### src/rtl/bridge_rx_pkg.sv
// bridge_rx_pkg: shared state type, default parameters and width helper for the bridge receive sink
package bridge_rx_pkg;
  typedef enum logic {IDLE, ACK} rx_state_t;
  localparam int DW_DEF = 8;
  localparam int DEPTH_DEF = 4;
  localparam int TIMEOUT_DEF = 64;
  function automatic int lvl_w(input int depth);
    return $clog2(depth + 1);
  endfunction
endpackage

### src/rtl/bridge_rx_fifo.sv
// bridge_rx_fifo: synchronous first-word-fall-through FIFO with occupancy level
module bridge_rx_fifo import bridge_rx_pkg::*; #(
  parameter int DW = DW_DEF,
  parameter int DEPTH = DEPTH_DEF,
  localparam int LW = lvl_w(DEPTH),
  localparam int AW = $clog2(DEPTH)
) (
  input  logic          clk,
  input  logic          rst,
  input  logic          push,
  input  logic          pop,
  input  logic [DW-1:0] din,
  output logic [DW-1:0] dout,
  output logic          valid,
  output logic [LW-1:0] level
);
  logic [DW-1:0] mem [DEPTH];
  logic [AW-1:0] wr_ptr, rd_ptr;
  logic do_push, do_pop;
  assign valid   = level != '0;
  assign do_pop  = pop && valid;
  assign do_push = push && level != LW'(DEPTH);
  assign dout    = mem[rd_ptr];
  // pointers are exactly log2(DEPTH) bits, so they wrap without compare logic
  always_ff @(posedge clk)
    if (rst) begin
      wr_ptr <= '0;
      rd_ptr <= '0;
      level  <= '0;
      for (int i = 0; i < DEPTH; i++) mem[i] <= '0;
    end else begin
      if (do_push) begin
        mem[wr_ptr] <= din;
        wr_ptr      <= wr_ptr + 1'b1;
      end
      if (do_pop) rd_ptr <= rd_ptr + 1'b1;
      level <= level + LW'(do_push) - LW'(do_pop);
    end
endmodule

### src/rtl/bridge_rx_sink.sv
// bridge_rx_sink: receive-side 4-phase accept FSM feeding a FWFT FIFO on a valid/ready stream.
// Optional ACK timeout with sticky timeout_err when RX_SINK_TIMEOUT_EN is defined.
module bridge_rx_sink import bridge_rx_pkg::*; #(
  parameter int DW = DW_DEF,
  parameter int DEPTH = DEPTH_DEF,
  parameter int TIMEOUT = TIMEOUT_DEF,
  localparam int LW = lvl_w(DEPTH)
) (
  input  logic          clk2,
  input  logic          rst,
  input  logic          do_rdy_in,
  input  logic [DW-1:0] data_in,
  output logic          do_acpt_out,
  output logic          m_valid,
  input  logic          m_ready,
  output logic [DW-1:0] m_data,
`ifdef RX_SINK_TIMEOUT_EN
  output logic          timeout_err,
`endif
  output logic [LW-1:0] fifo_level
);
  if (DEPTH < 2 || (DEPTH & (DEPTH - 1)) != 0 || TIMEOUT < 1) begin : g_bad_params
    $error("bridge_rx_sink: DEPTH must be a power of two >= 2 and TIMEOUT >= 1");
  end
  rx_state_t state;
  logic full, cap, pop, blocked;
  assign full = fifo_level == LW'(DEPTH);
  assign cap  = state == IDLE && do_rdy_in && !full && !blocked;
  assign pop  = m_valid && m_ready;
`ifdef RX_SINK_TIMEOUT_EN
  localparam int CW = $clog2(TIMEOUT + 1);
  logic [CW-1:0] cnt;
  logic wait_low;
  assign blocked = wait_low;
  // after a timeout the same ready episode must not be captured again
  always_ff @(posedge clk2)
    if (rst) begin
      state       <= IDLE;
      do_acpt_out <= 1'b0;
      cnt         <= '0;
      wait_low    <= 1'b0;
      timeout_err <= 1'b0;
    end else begin
      if (!do_rdy_in) wait_low <= 1'b0;
      if (state == IDLE) begin
        if (cap) begin
          state       <= ACK;
          do_acpt_out <= 1'b1;
          cnt         <= '0;
        end
      end else if (!do_rdy_in) begin
        state       <= IDLE;
        do_acpt_out <= 1'b0;
      end else if (cnt == CW'(TIMEOUT - 1)) begin
        state       <= IDLE;
        do_acpt_out <= 1'b0;
        timeout_err <= 1'b1;
        wait_low    <= 1'b1;
      end else begin
        cnt <= cnt + 1'b1;
      end
    end
`else
  assign blocked = 1'b0;
  always_ff @(posedge clk2)
    if (rst) begin
      state       <= IDLE;
      do_acpt_out <= 1'b0;
    end else if (state == IDLE) begin
      if (cap) begin
        state       <= ACK;
        do_acpt_out <= 1'b1;
      end
    end else if (!do_rdy_in) begin
      state       <= IDLE;
      do_acpt_out <= 1'b0;
    end
`endif
  bridge_rx_fifo #(.DW(DW), .DEPTH(DEPTH)) u_fifo (
    .clk(clk2),
    .rst(rst),
    .push(cap),
    .pop(pop),
    .din(data_in),
    .dout(m_data),
    .valid(m_valid),
    .level(fifo_level)
  );
endmodule

### config.mk
export PLATFORM = ihp-sg13g2
export DESIGN_NAME = bridge_rx_sink
export DESIGN_NICKNAME = d
export VERILOG_FILES = /design/src/rtl/bridge_rx_pkg.sv /design/src/rtl/bridge_rx_fifo.sv /design/src/rtl/bridge_rx_sink.sv
export SDC_FILE = /design/constraint.sdc
export NUM_CORES = 1
export LEC_CHECK = 0
export BUFFER_PORTS_ARGS = -buffer_cell sg13g2_buf_2
export CAP_MARGIN = 25
export CORE_UTILIZATION = 55
export CTS_CLUSTER_DIAMETER = 60
export DETAILED_ROUTE_END_ITERATION = 12
export PLACE_DENSITY = 0.77
export SYNTH_ARGS = -nofsm -noshare
export SYNTH_HDL_FRONTEND = slang
export SYNTH_HIERARCHICAL = 1
export SYNTH_SLANG_ARGS = --single-unit
### constraint.sdc
create_clock -name clk2 -period 1.8 [get_ports clk2]
set_clock_uncertainty 0.05 [all_clocks]
set_input_delay 0.09 -clock clk2 [delete_from_list [all_inputs] [get_ports clk2]]
set_output_delay 0.09 -clock clk2 [all_outputs]
set_load 0.005 [all_outputs]
After elaboration in Yosys (flattened, before gate mapping)
Memories as Yosys holds them, arrays and structs flattened. A register that Yosys moved wholly into a read port is not among the register bits.
Cells that the tools add are included.
{"block": "totals", "reg_bits": 9, "ram_bits": 32, "input_bits": 12, "out_inout_bits": 13, "elab_cells": 40, "memories": 1}
{"memory": "u_fifo.mem", "words": 4, "word_bits": 8, "read_ports": 1, "rd_clocked_by_memory_dff": 1, "write_ports": 4, "line": "bridge_rx_fifo.sv:17", "source": "logic [DW-1:0] mem [DEPTH];"}
{"block": "classes", "addsub": 4, "eq_ne": 3, "n_mux": 16, "bitwise_logic": 1, "n_reduce_logical": 10}
{"operator": "2-to-1 mux 1 bit", "n": 12}
{"operator": "2-to-1 mux 8 bit", "n": 1}
{"operator": "OR reduction 8 bit", "n": 1}
{"operator": "2-to-1 mux 2 bit", "n": 3}
{"operator": "logical AND 1 bit", "n": 5}
{"operator": "adder 2 x 1 -> 2 bit (second input constant)", "n": 2}
{"operator": "adder 3 x 1 -> 3 bit", "n": 1}
{"operator": "equality test 3 bit (second input constant)", "n": 1}
{"operator": "inequality test 3 bit (second input constant)", "n": 1}
{"operator": "nonzero test 3 bit", "n": 1}
{"operator": "subtractor 3 x 1 -> 3 bit", "n": 1}
{"operator": "inequality test 2 bit (second input constant)", "n": 1}
{"operator": "AND reduction 2 bit", "n": 1}
{"operator": "nonzero test 2 bit", "n": 1}
{"operator": "logical NOT 1 bit", "n": 1}
{"operator": "inverter 1 bit", "n": 1}

Depth between registers and ports, before layout
Gate-level depths: netlist of the first run.
{"block": "depth", "depth_word": 9, "mapped_depth": 8, "mapped_depth_nobuf": 7}

Modules after synthesis
The synthesis of the first run kept the hierarchy.
{"mod": "bridge_rx_fifo", "n_inst": 1, "cells_each": 179, "area_per_inst_um2": 3842.9, "seq_area_each_um2": 2008.5}
{"mod": "bridge_rx_sink", "n_inst": 1, "cells_each": 15, "area_per_inst_um2": 201.4, "seq_area_each_um2": 98.0}

Worst setup path after synthesis of the first run
Ideal clock, no wire load.
{"block": "synth_path", "path_kind": "reg-to-reg", "from": "register u_fifo.level[0]", "to": "memory u_fifo/mem[2][0] (netlist name)", "setup_time_ns": 0.122, "arrival_ns": 1.183, "required_time_ns": 1.628, "slack_ns": 0.445, "stages_incl_launch_ff": 7, "cell_sequence": "dfrbpq_1 -> or2_1 -> o21ai_1 -> inv_1 -> o21ai_1 -> nor4_2 -> mux2_1"}
{"item": "from (decl)", "line": "bridge_rx_fifo.sv:15", "source": "output logic [LW-1:0] level"}
{"item": "from (signal assigned)", "line": "bridge_rx_fifo.sv:37", "source": "level <= level + LW'(do_push) - LW'(do_pop);"}
{"item": "to (decl)", "line": "bridge_rx_fifo.sv:17"}

==> impl_results.md, run 1 <==
* Status: complete, no violations
* DRT antenna net count at 0
* GR Overflow Total at 0
* Unrepaired setup endpoints after global routing: no
* CP startpoint kind: input pin
* TAP cells at 0
* Clock Power Share at 21.5%
* Comb power frac at 7.9%
* Gate Count Post-Synth at 194
* Placed inst area at 4550 um^2
* Metal3 wire length at 2650 um
* DIE WIDTH at 121 um
* # IOs at 25
* Ratio of cells with drive above 1 in the final layout at 13.3%
* CORE AREA at 7110 um^2
* Final Hold Viols at 0
* Syn. warnings at 4
* Final Util at 66.9%
* Final WL at 6040 um
* Yosys cell types at 26
* Peak supply drop at 2.24 mV
* Critical path peak fanout at 8
* Ratio of final minimum period to clock period at 81.4%
* Most used DFF post-synth: dfrbpq_1
* Initial DRC count at 51
* Metal2 wire length at 3300 um
* CTS root buffer: buf_4
* Max-cap violation count at 0
* GRT Util Overall at 6.13%
* H-tree Lvls at 3
* Rel. slew slack at 82.1%
* CTS buffer count at 9
* Die area at 14600 um^2
* Power per Cell Area at 399 nW/um^2
* Crit path time final at 1.47 ns
* Sequential Power Share at 70.6%
* Cell Rows at 22
* Worst skew pair latency at 0.22 ns
* Internal at 0.00160 W
* Syn_area_per_cell at 20.8 um^2
* First-pass GRT wire length at 9710 um
* Hold path depth at 2
* DR WL Metal4 at 92 um
* Ant diodes at 0
* Clock sinks at 43
* Switching share of power at 15.5%
* Layout area overhead at 17.5%
* Post-synthesis register bit count at 43
* Post-CTS Setup Inserts at 0
* Port Buf Inserts at 24
* R2R depth at 7
* Placer congestion estimate at 0.453
* Vias per cell at 5.30
* Clock tree buffer depth at 2
* Setup TNS at 0 ns
* Net switching power at 0.000295 W
* Drt pass-1 iters at 4
* Dpl hpwl at 4410 um
* Sequential element share of the synthesized area at 52.1%
* Synthesized cell area at 4040 um^2
* Vias at 1479
* Final net count at 288
* Static leakage at 169 nW
* Cell area after layout at 4750 um^2
* Vias in the first global route at 1612
* Count of final setup violators at 0
* Average wire per standard cell at 21.7 um
* Hold Crit Class: in2reg
* CP arrival at 1.52 ns
* Nature of the critical path endpoint: flop
* Req. time, crit path at 1.86 ns
* Initial antenna violation count at 0
* Setup CP Type: in2reg
* Slew Limit Fails at 0
* # fillers at 349
* Largest net degree at the start of global routing at 9
* Starting density of the core at 56.9%
* Clock-pin slew on the worst setup and hold paths at 0.05 ns
* Max-fanout violation count at 0
* Drc violations at 0
* CTS tree: done
* Fmax at 0.682 GHz
* DIE HEIGHT at 121 um
* Worst-Margin Slew at 0.448 ns
what timing repair did:
item	4_1_cts	5_1_grt
endpoints found under the hold margin	3	1
hold buffers	2	1
gates resized for setup	0	0
endpoints found under the setup margin	0	0
power by group through the flow:
stage               registers [W]  clock network (W)  logic [W]
floorplan                 0.00135                  0   0.000105
global placement          0.00136                  0   0.000143
detailed placement        0.00136                  0   0.000144
CTS                       0.00134           0.000425   0.000148
global route              0.00134           0.000461   0.000165
finish                    0.00134           0.000407   0.000149
per-layer routing:
layer | track usage, % | part of all wire (%)
Metal2 | 15.6 | 55
Metal3 | 9.62 | 44
Metal4 | 0 | 1.5
Metal5 | 0 | 0
cell usage after synthesis, types with 2 or more instances:
cell type | count | share of area (%)
xor2_1 | 2 | 0.72
mux4_1 | 8 | 7.5
mux2_1 | 33 | 15
a21oi_1 | 4 | 0.90
nand2_1 | 2 | 0.36
and2_1 | 11 | 2.5
xnor2_1 | 2 | 0.72
buf_8 | 2 | 1.2
o21ai_1 | 5 | 1.1
inv_1 | 7 | 0.94
dfrbpq_1 | 43 | 52
a221oi_1 | 2 | 0.72
nand3_1 | 3 | 0.67
tiehi | 2 | 0.36
or2_1 | 2 | 0.45
buf_2 | 2 | 0.45
nor2_1 | 9 | 1.6
or3_1 | 3 | 0.94
buf_1 | 7 | 1.3
nand2b_1 | 3 | 0.67
nor2b_1 | 37 | 8.3
state kept, by name (all words and copies together), names as in the netlist, named ones only:
signal / flops
u_fifo/rd_ptr: 2
do_acpt_out: 1
u_fifo/wr_ptr: 2
u_fifo/level: 3
u_fifo/mem: 32
state: 1
cell type report:
type	count	area [um^2]	share of cell area [%]
repair buffers	41	370	7.79
multi-input cells	131	1770	37.2
tie cells	43	312	6.56
inverters	7	38.1	0.802
flip-flops and latches	43	2110	44.3
clock inverters	5	27.2	0.573
clock buffers	9	131	2.75
stage by stage:
step | hold WS, ns | setup slack (ns) | instances | total power [W]
global route | 0.000318 | 0.248 | 279 | 0.00196
CTS | 0.00515 | 0.334 | 278 | 0.00191
global placement | 0.205 | 0.403 | 262 | 0.00150
finish | 0.0183 | 0.335 | 279 | 0.00189
detailed placement | 0.210 | 0.358 | 262 | 0.00150
floorplan | 0.0927 | 0.445 | 235 | 0.00146
placed cells by master (no fill, tap or decap):
master         count
dfrbpq_1          43
tiehi             43
nor2b_1           37
mux2_1            33
buf_2             25
buf_1             13
inv_1             12
and2_1            11
nor2_1             9
buf_4              9
mux4_1             8
o21ai_1            5
a21oi_1            4
nand2b_1           3
dlygate4sd3_1      3
or3_1              3
nand3_1            3
or2_1              2
nand2_1            2
xor2_1             2
a221oi_1           2
xnor2_1            2
nor4_2             1
a21oi_2            1
nor2_2             1
and3_1             1
nor4_1             1
path summary, 6_finish.rpt:
check / to / slack, ns / from
setup / recovery: u_fifo/mem[1][6]$_SDFFCE_PN0P_ / 0.33 / do_rdy_in
hold / removal: u_fifo/mem[2][1]$_SDFFCE_PN0P_ / 0.02 / data_in[1]
hold reg to reg: do_acpt_out$_SDFFE_PP0P_ / 0.26 / do_acpt_out$_SDFFE_PP0P_
setup reg to reg: u_fifo/mem[3][0]$_DFFE_PP_ / 0.35 / u_fifo/level[1]$_SDFF_PP0_
cells by family (layout without fill, tap and decap cells):
kind of cell           count (synthesis)  after routing  share of synthesized area (%)
multiplexers                          41             41                           22.3
AND/OR/NAND/NOR                       74             74                           16.9
buffers and inverters                 18             62                           3.81
AO/OA/AOI/OAI                         12             12                           3.10
other                                  2             43                          0.359
XOR/XNOR                               4              4                           1.44
flip-flops                            43             43                           52.1
worst max-delay path, stage by stage:
cell and delay (ns):
dlygate4sd3_1 0.34, buf_2 0.08, nor2b_1 0.10, o21ai_1 0.08, inv_1 0.13, and2_1 0.12, o21ai_1 0.10, nor2_2 0.26
mux2_1 0.22
Power figures use the tool's default switching activity.
==> run 2, diff against run 1 <==
Clock period 1.8 ns to 1.39 ns, I/O delays scaled along.
==> impl_results.md, run 2 (synthesized netlist as in run 1, its figures left out) <==
* Average wire per standard cell at 21.6 um (-0.50%)
* DIE HEIGHT at 121 um (unchanged)
* Count of final setup violators at 0 (unchanged)
* Final Non-Filler Cells at 292 (+4.7%)
* Largest net degree at the start of global routing at 9 (unchanged)
* Layout area overhead at 21.9%
* CP max stage delay at 0.20 ns (-0.14 ns)
* Starting density of the core at 56.9% (unchanged)
* Port Buf Inserts at 24 (unchanged)
* GR Overflow Total at 0 (unchanged)
* Crit path time final at 1.29 ns
* Setup TNS at 0 ns (unchanged)
* CTS buffer count at 9 (unchanged)
* CTS tree: done
* H-tree Lvls at 3 (unchanged)
* First-pass GRT wire length at 10100 um (+3.6%)
* Max-cap violation count at 0 (unchanged)
* Static leakage at 163 nW (-3.3%)
* CTS root buffer: buf_4
* Internal at 0.00209 W (+30%)
* Clock-pin slew on the worst setup and hold paths at 0.04 ns (about the same)
* Max FFs per register at 32 (unchanged)
* Placer congestion estimate at 0.452 (-0.15%)
* Worst skew pair latency at 0.23 ns (about the same)
* Setup CP Type: reg2reg
* CP startpoint kind: flop
* Fmax at 0.777 GHz
* Metal3 wire length at 2600 um (-2.0%)
* Clock tree buffer depth at 2 (unchanged)
* Status: complete, no violations
* Initial antenna violation count at 0 (unchanged)
* Max-fanout violation count at 0 (unchanged)
* DIE WIDTH at 121 um (unchanged)
* Vias per cell at 5.32 (+0.39%)
* Metal2 wire length at 3620 um (+9.7%)
* Slowest-stage cell, CP: dfrbpq_1
* R2R Setup Slk at 0.10 ns (-0.25 ns)
* Slew Limit Fails at 0 (unchanged)
* Clock Power Share at 21.9% (+0.4 points)
* # IOs at 25 (unchanged)
* Final Util at 69.4% (+2.5 points)
* Peak supply drop at 6.55 mV (+190%)
* Ratio of final minimum period to clock period at 92.6%
* Die area at 14600 um^2 (unchanged)
* Vias in the first global route at 1652 (+2.5%)
* Placed inst area at 4590 um^2 (+1.0%)
* Vias at 1554 (+5.1%)
* DR WL Metal4 at 73 um (-21%)
* Hold Crit Class: in2reg
* Ant diodes at 0 (unchanged)
* Ratio of cells with drive above 1 in the final layout at 15.1% (+1.8 points)
* Clock sinks at 43 (unchanged)
* Commonest cells after routing, fill and taps aside: 43 x dfrbpq_1, 43 x tiehi, 37 x nor2b_1, 33 x mux2_1, 28 x buf_2
* GRT Util Overall at 6.40% (+0.27 points)
* Comb power frac at 8.7% (+0.8 points)
* Power per Cell Area at 505 nW/um^2 (+27%)
* Worst-Margin Slew at 0.282 ns (-0.166 ns)
* CP cell instances: or2_1 -> o21ai_1 -> inv_2 -> buf_1 -> nor2b_1 -> and2_1 -> a221oi_1 -> nor2b_1
* Final Hold Viols at 0 (unchanged)
* Largest reg by FF count: u_fifo/mem
* Critical path peak fanout at 5 (-3)
* Switching share of power at 16.2% (+0.67 points)
* CORE AREA at 7110 um^2 (unchanged)
* Req. time, crit path at 1.45 ns (-0.41 ns)
* DRT antenna net count at 0 (unchanged)
* Initial DRC count at 82 (+61%)
* Hold slack at 0.0393 ns (+0.0211 ns)
* Nature of the critical path endpoint: flop
* Sequential Power Share at 69.5% (-1.1 points)
* Dpl hpwl at 4470 um (+1.5%)
* Rel. slew slack at 88.8% (+6.6 points)
* Cell Rows at 22 (unchanged)
* TAP cells at 0 (unchanged)
* Unrepaired setup endpoints after global routing: no
* # fillers at 335 (-4.0%)
* CP most frequent cell: nor2b_1
* Net switching power at 0.000404 W (+37%)
* Drc violations at 0 (unchanged)
* Final net count at 301 (+4.5%)
* Dpl cells at 268 (+2.3%)
* Drt pass-1 iters at 4 (unchanged)
* CP arrival at 1.34 ns (-0.18 ns)
* Top flop regs: u_fifo/mem x32, u_fifo/level x3
* Final WL at 6290 um (+4.1%)
* Cell area after layout at 4930 um^2 (+3.7%)
[run 2: worst paths after layout]
kind,start,endpoint,depth (start not counted)
worst min-delay path,do_rdy_in,do_acpt_out$_SDFFE_PP0P_,3
worst max register to register,u_fifo/level[0]$_SDFF_PP0_,u_fifo/level[1]$_SDFF_PP0_,8
worst min register to register,do_acpt_out$_SDFFE_PP0P_,do_acpt_out$_SDFFE_PP0P_,2
worst max-delay path,u_fifo/level[0]$_SDFF_PP0_,u_fifo/level[1]$_SDFF_PP0_,8
[run 2: area by class of cell]
| type | count | area [um^2] | share of cell area, % |
|---|---|---|---|
| sequential | 43 | 2110 | 42.7 |
| tie | 43 | 312 | 6.33 |
| clock buffer | 9 | 131 | 2.65 |
| timing repair buffer | 54 | 541 | 11.0 |
| inverter | 7 | 39.9 | 0.810 |
| clock inverter | 5 | 27.2 | 0.552 |
| multi-input combinational | 131 | 1770 | 36.0 |
[run 2: timing repair]
action / 4_1_cts / 5_1_grt
endpoints found under the setup margin: 0 / 18
endpoints found under the hold margin: 16 / 0
resized for setup: 0 / 4
hold buffers: 9 / 0
setup buffers: 0 / 1
[run 2: critical path: cells and delay by family (launching register included)]
kind	cells	cell delay, ns
flops	1	0.20
compound gates	2	0.28
buf+inv	2	0.18
simple gates	4	0.44
[run 2: stage by stage]
stage / setup WS (ns) / power [W]
2_1_floorplan: 0.0347 / 0.00189
3_3_place_gp: 0.0715 / 0.00194
3_5_place_dp: 0.0327 / 0.00195
4_1_cts: 0.0175 / 0.00250
5_1_grt: 0.0133 / 0.00258
6_report: 0.103 / 0.00249
[run 2: power groups by stage]
stage / Combinational (W) / Clock, W / Sequential (W)
finish: 0.000216 / 0.000545 / 0.00173
CTS: 0.000210 / 0.000558 / 0.00173
global route: 0.000237 / 0.000608 / 0.00173
global placement: 0.000191 / 0 / 0.00175
detailed placement: 0.000194 / 0 / 0.00175
floorplan: 0.000135 / 0 / 0.00175
[run 2: routing by layer]
metal / GRT usage (%) / up-vias / share of wire [%]
Metal5: 0 / - / 0
Metal4: 0 / 0 / 1.2
Metal3: 9.52 / 21 / 41
Metal2: 16.9 / 684 / 58
Metal1: - / 849 / -
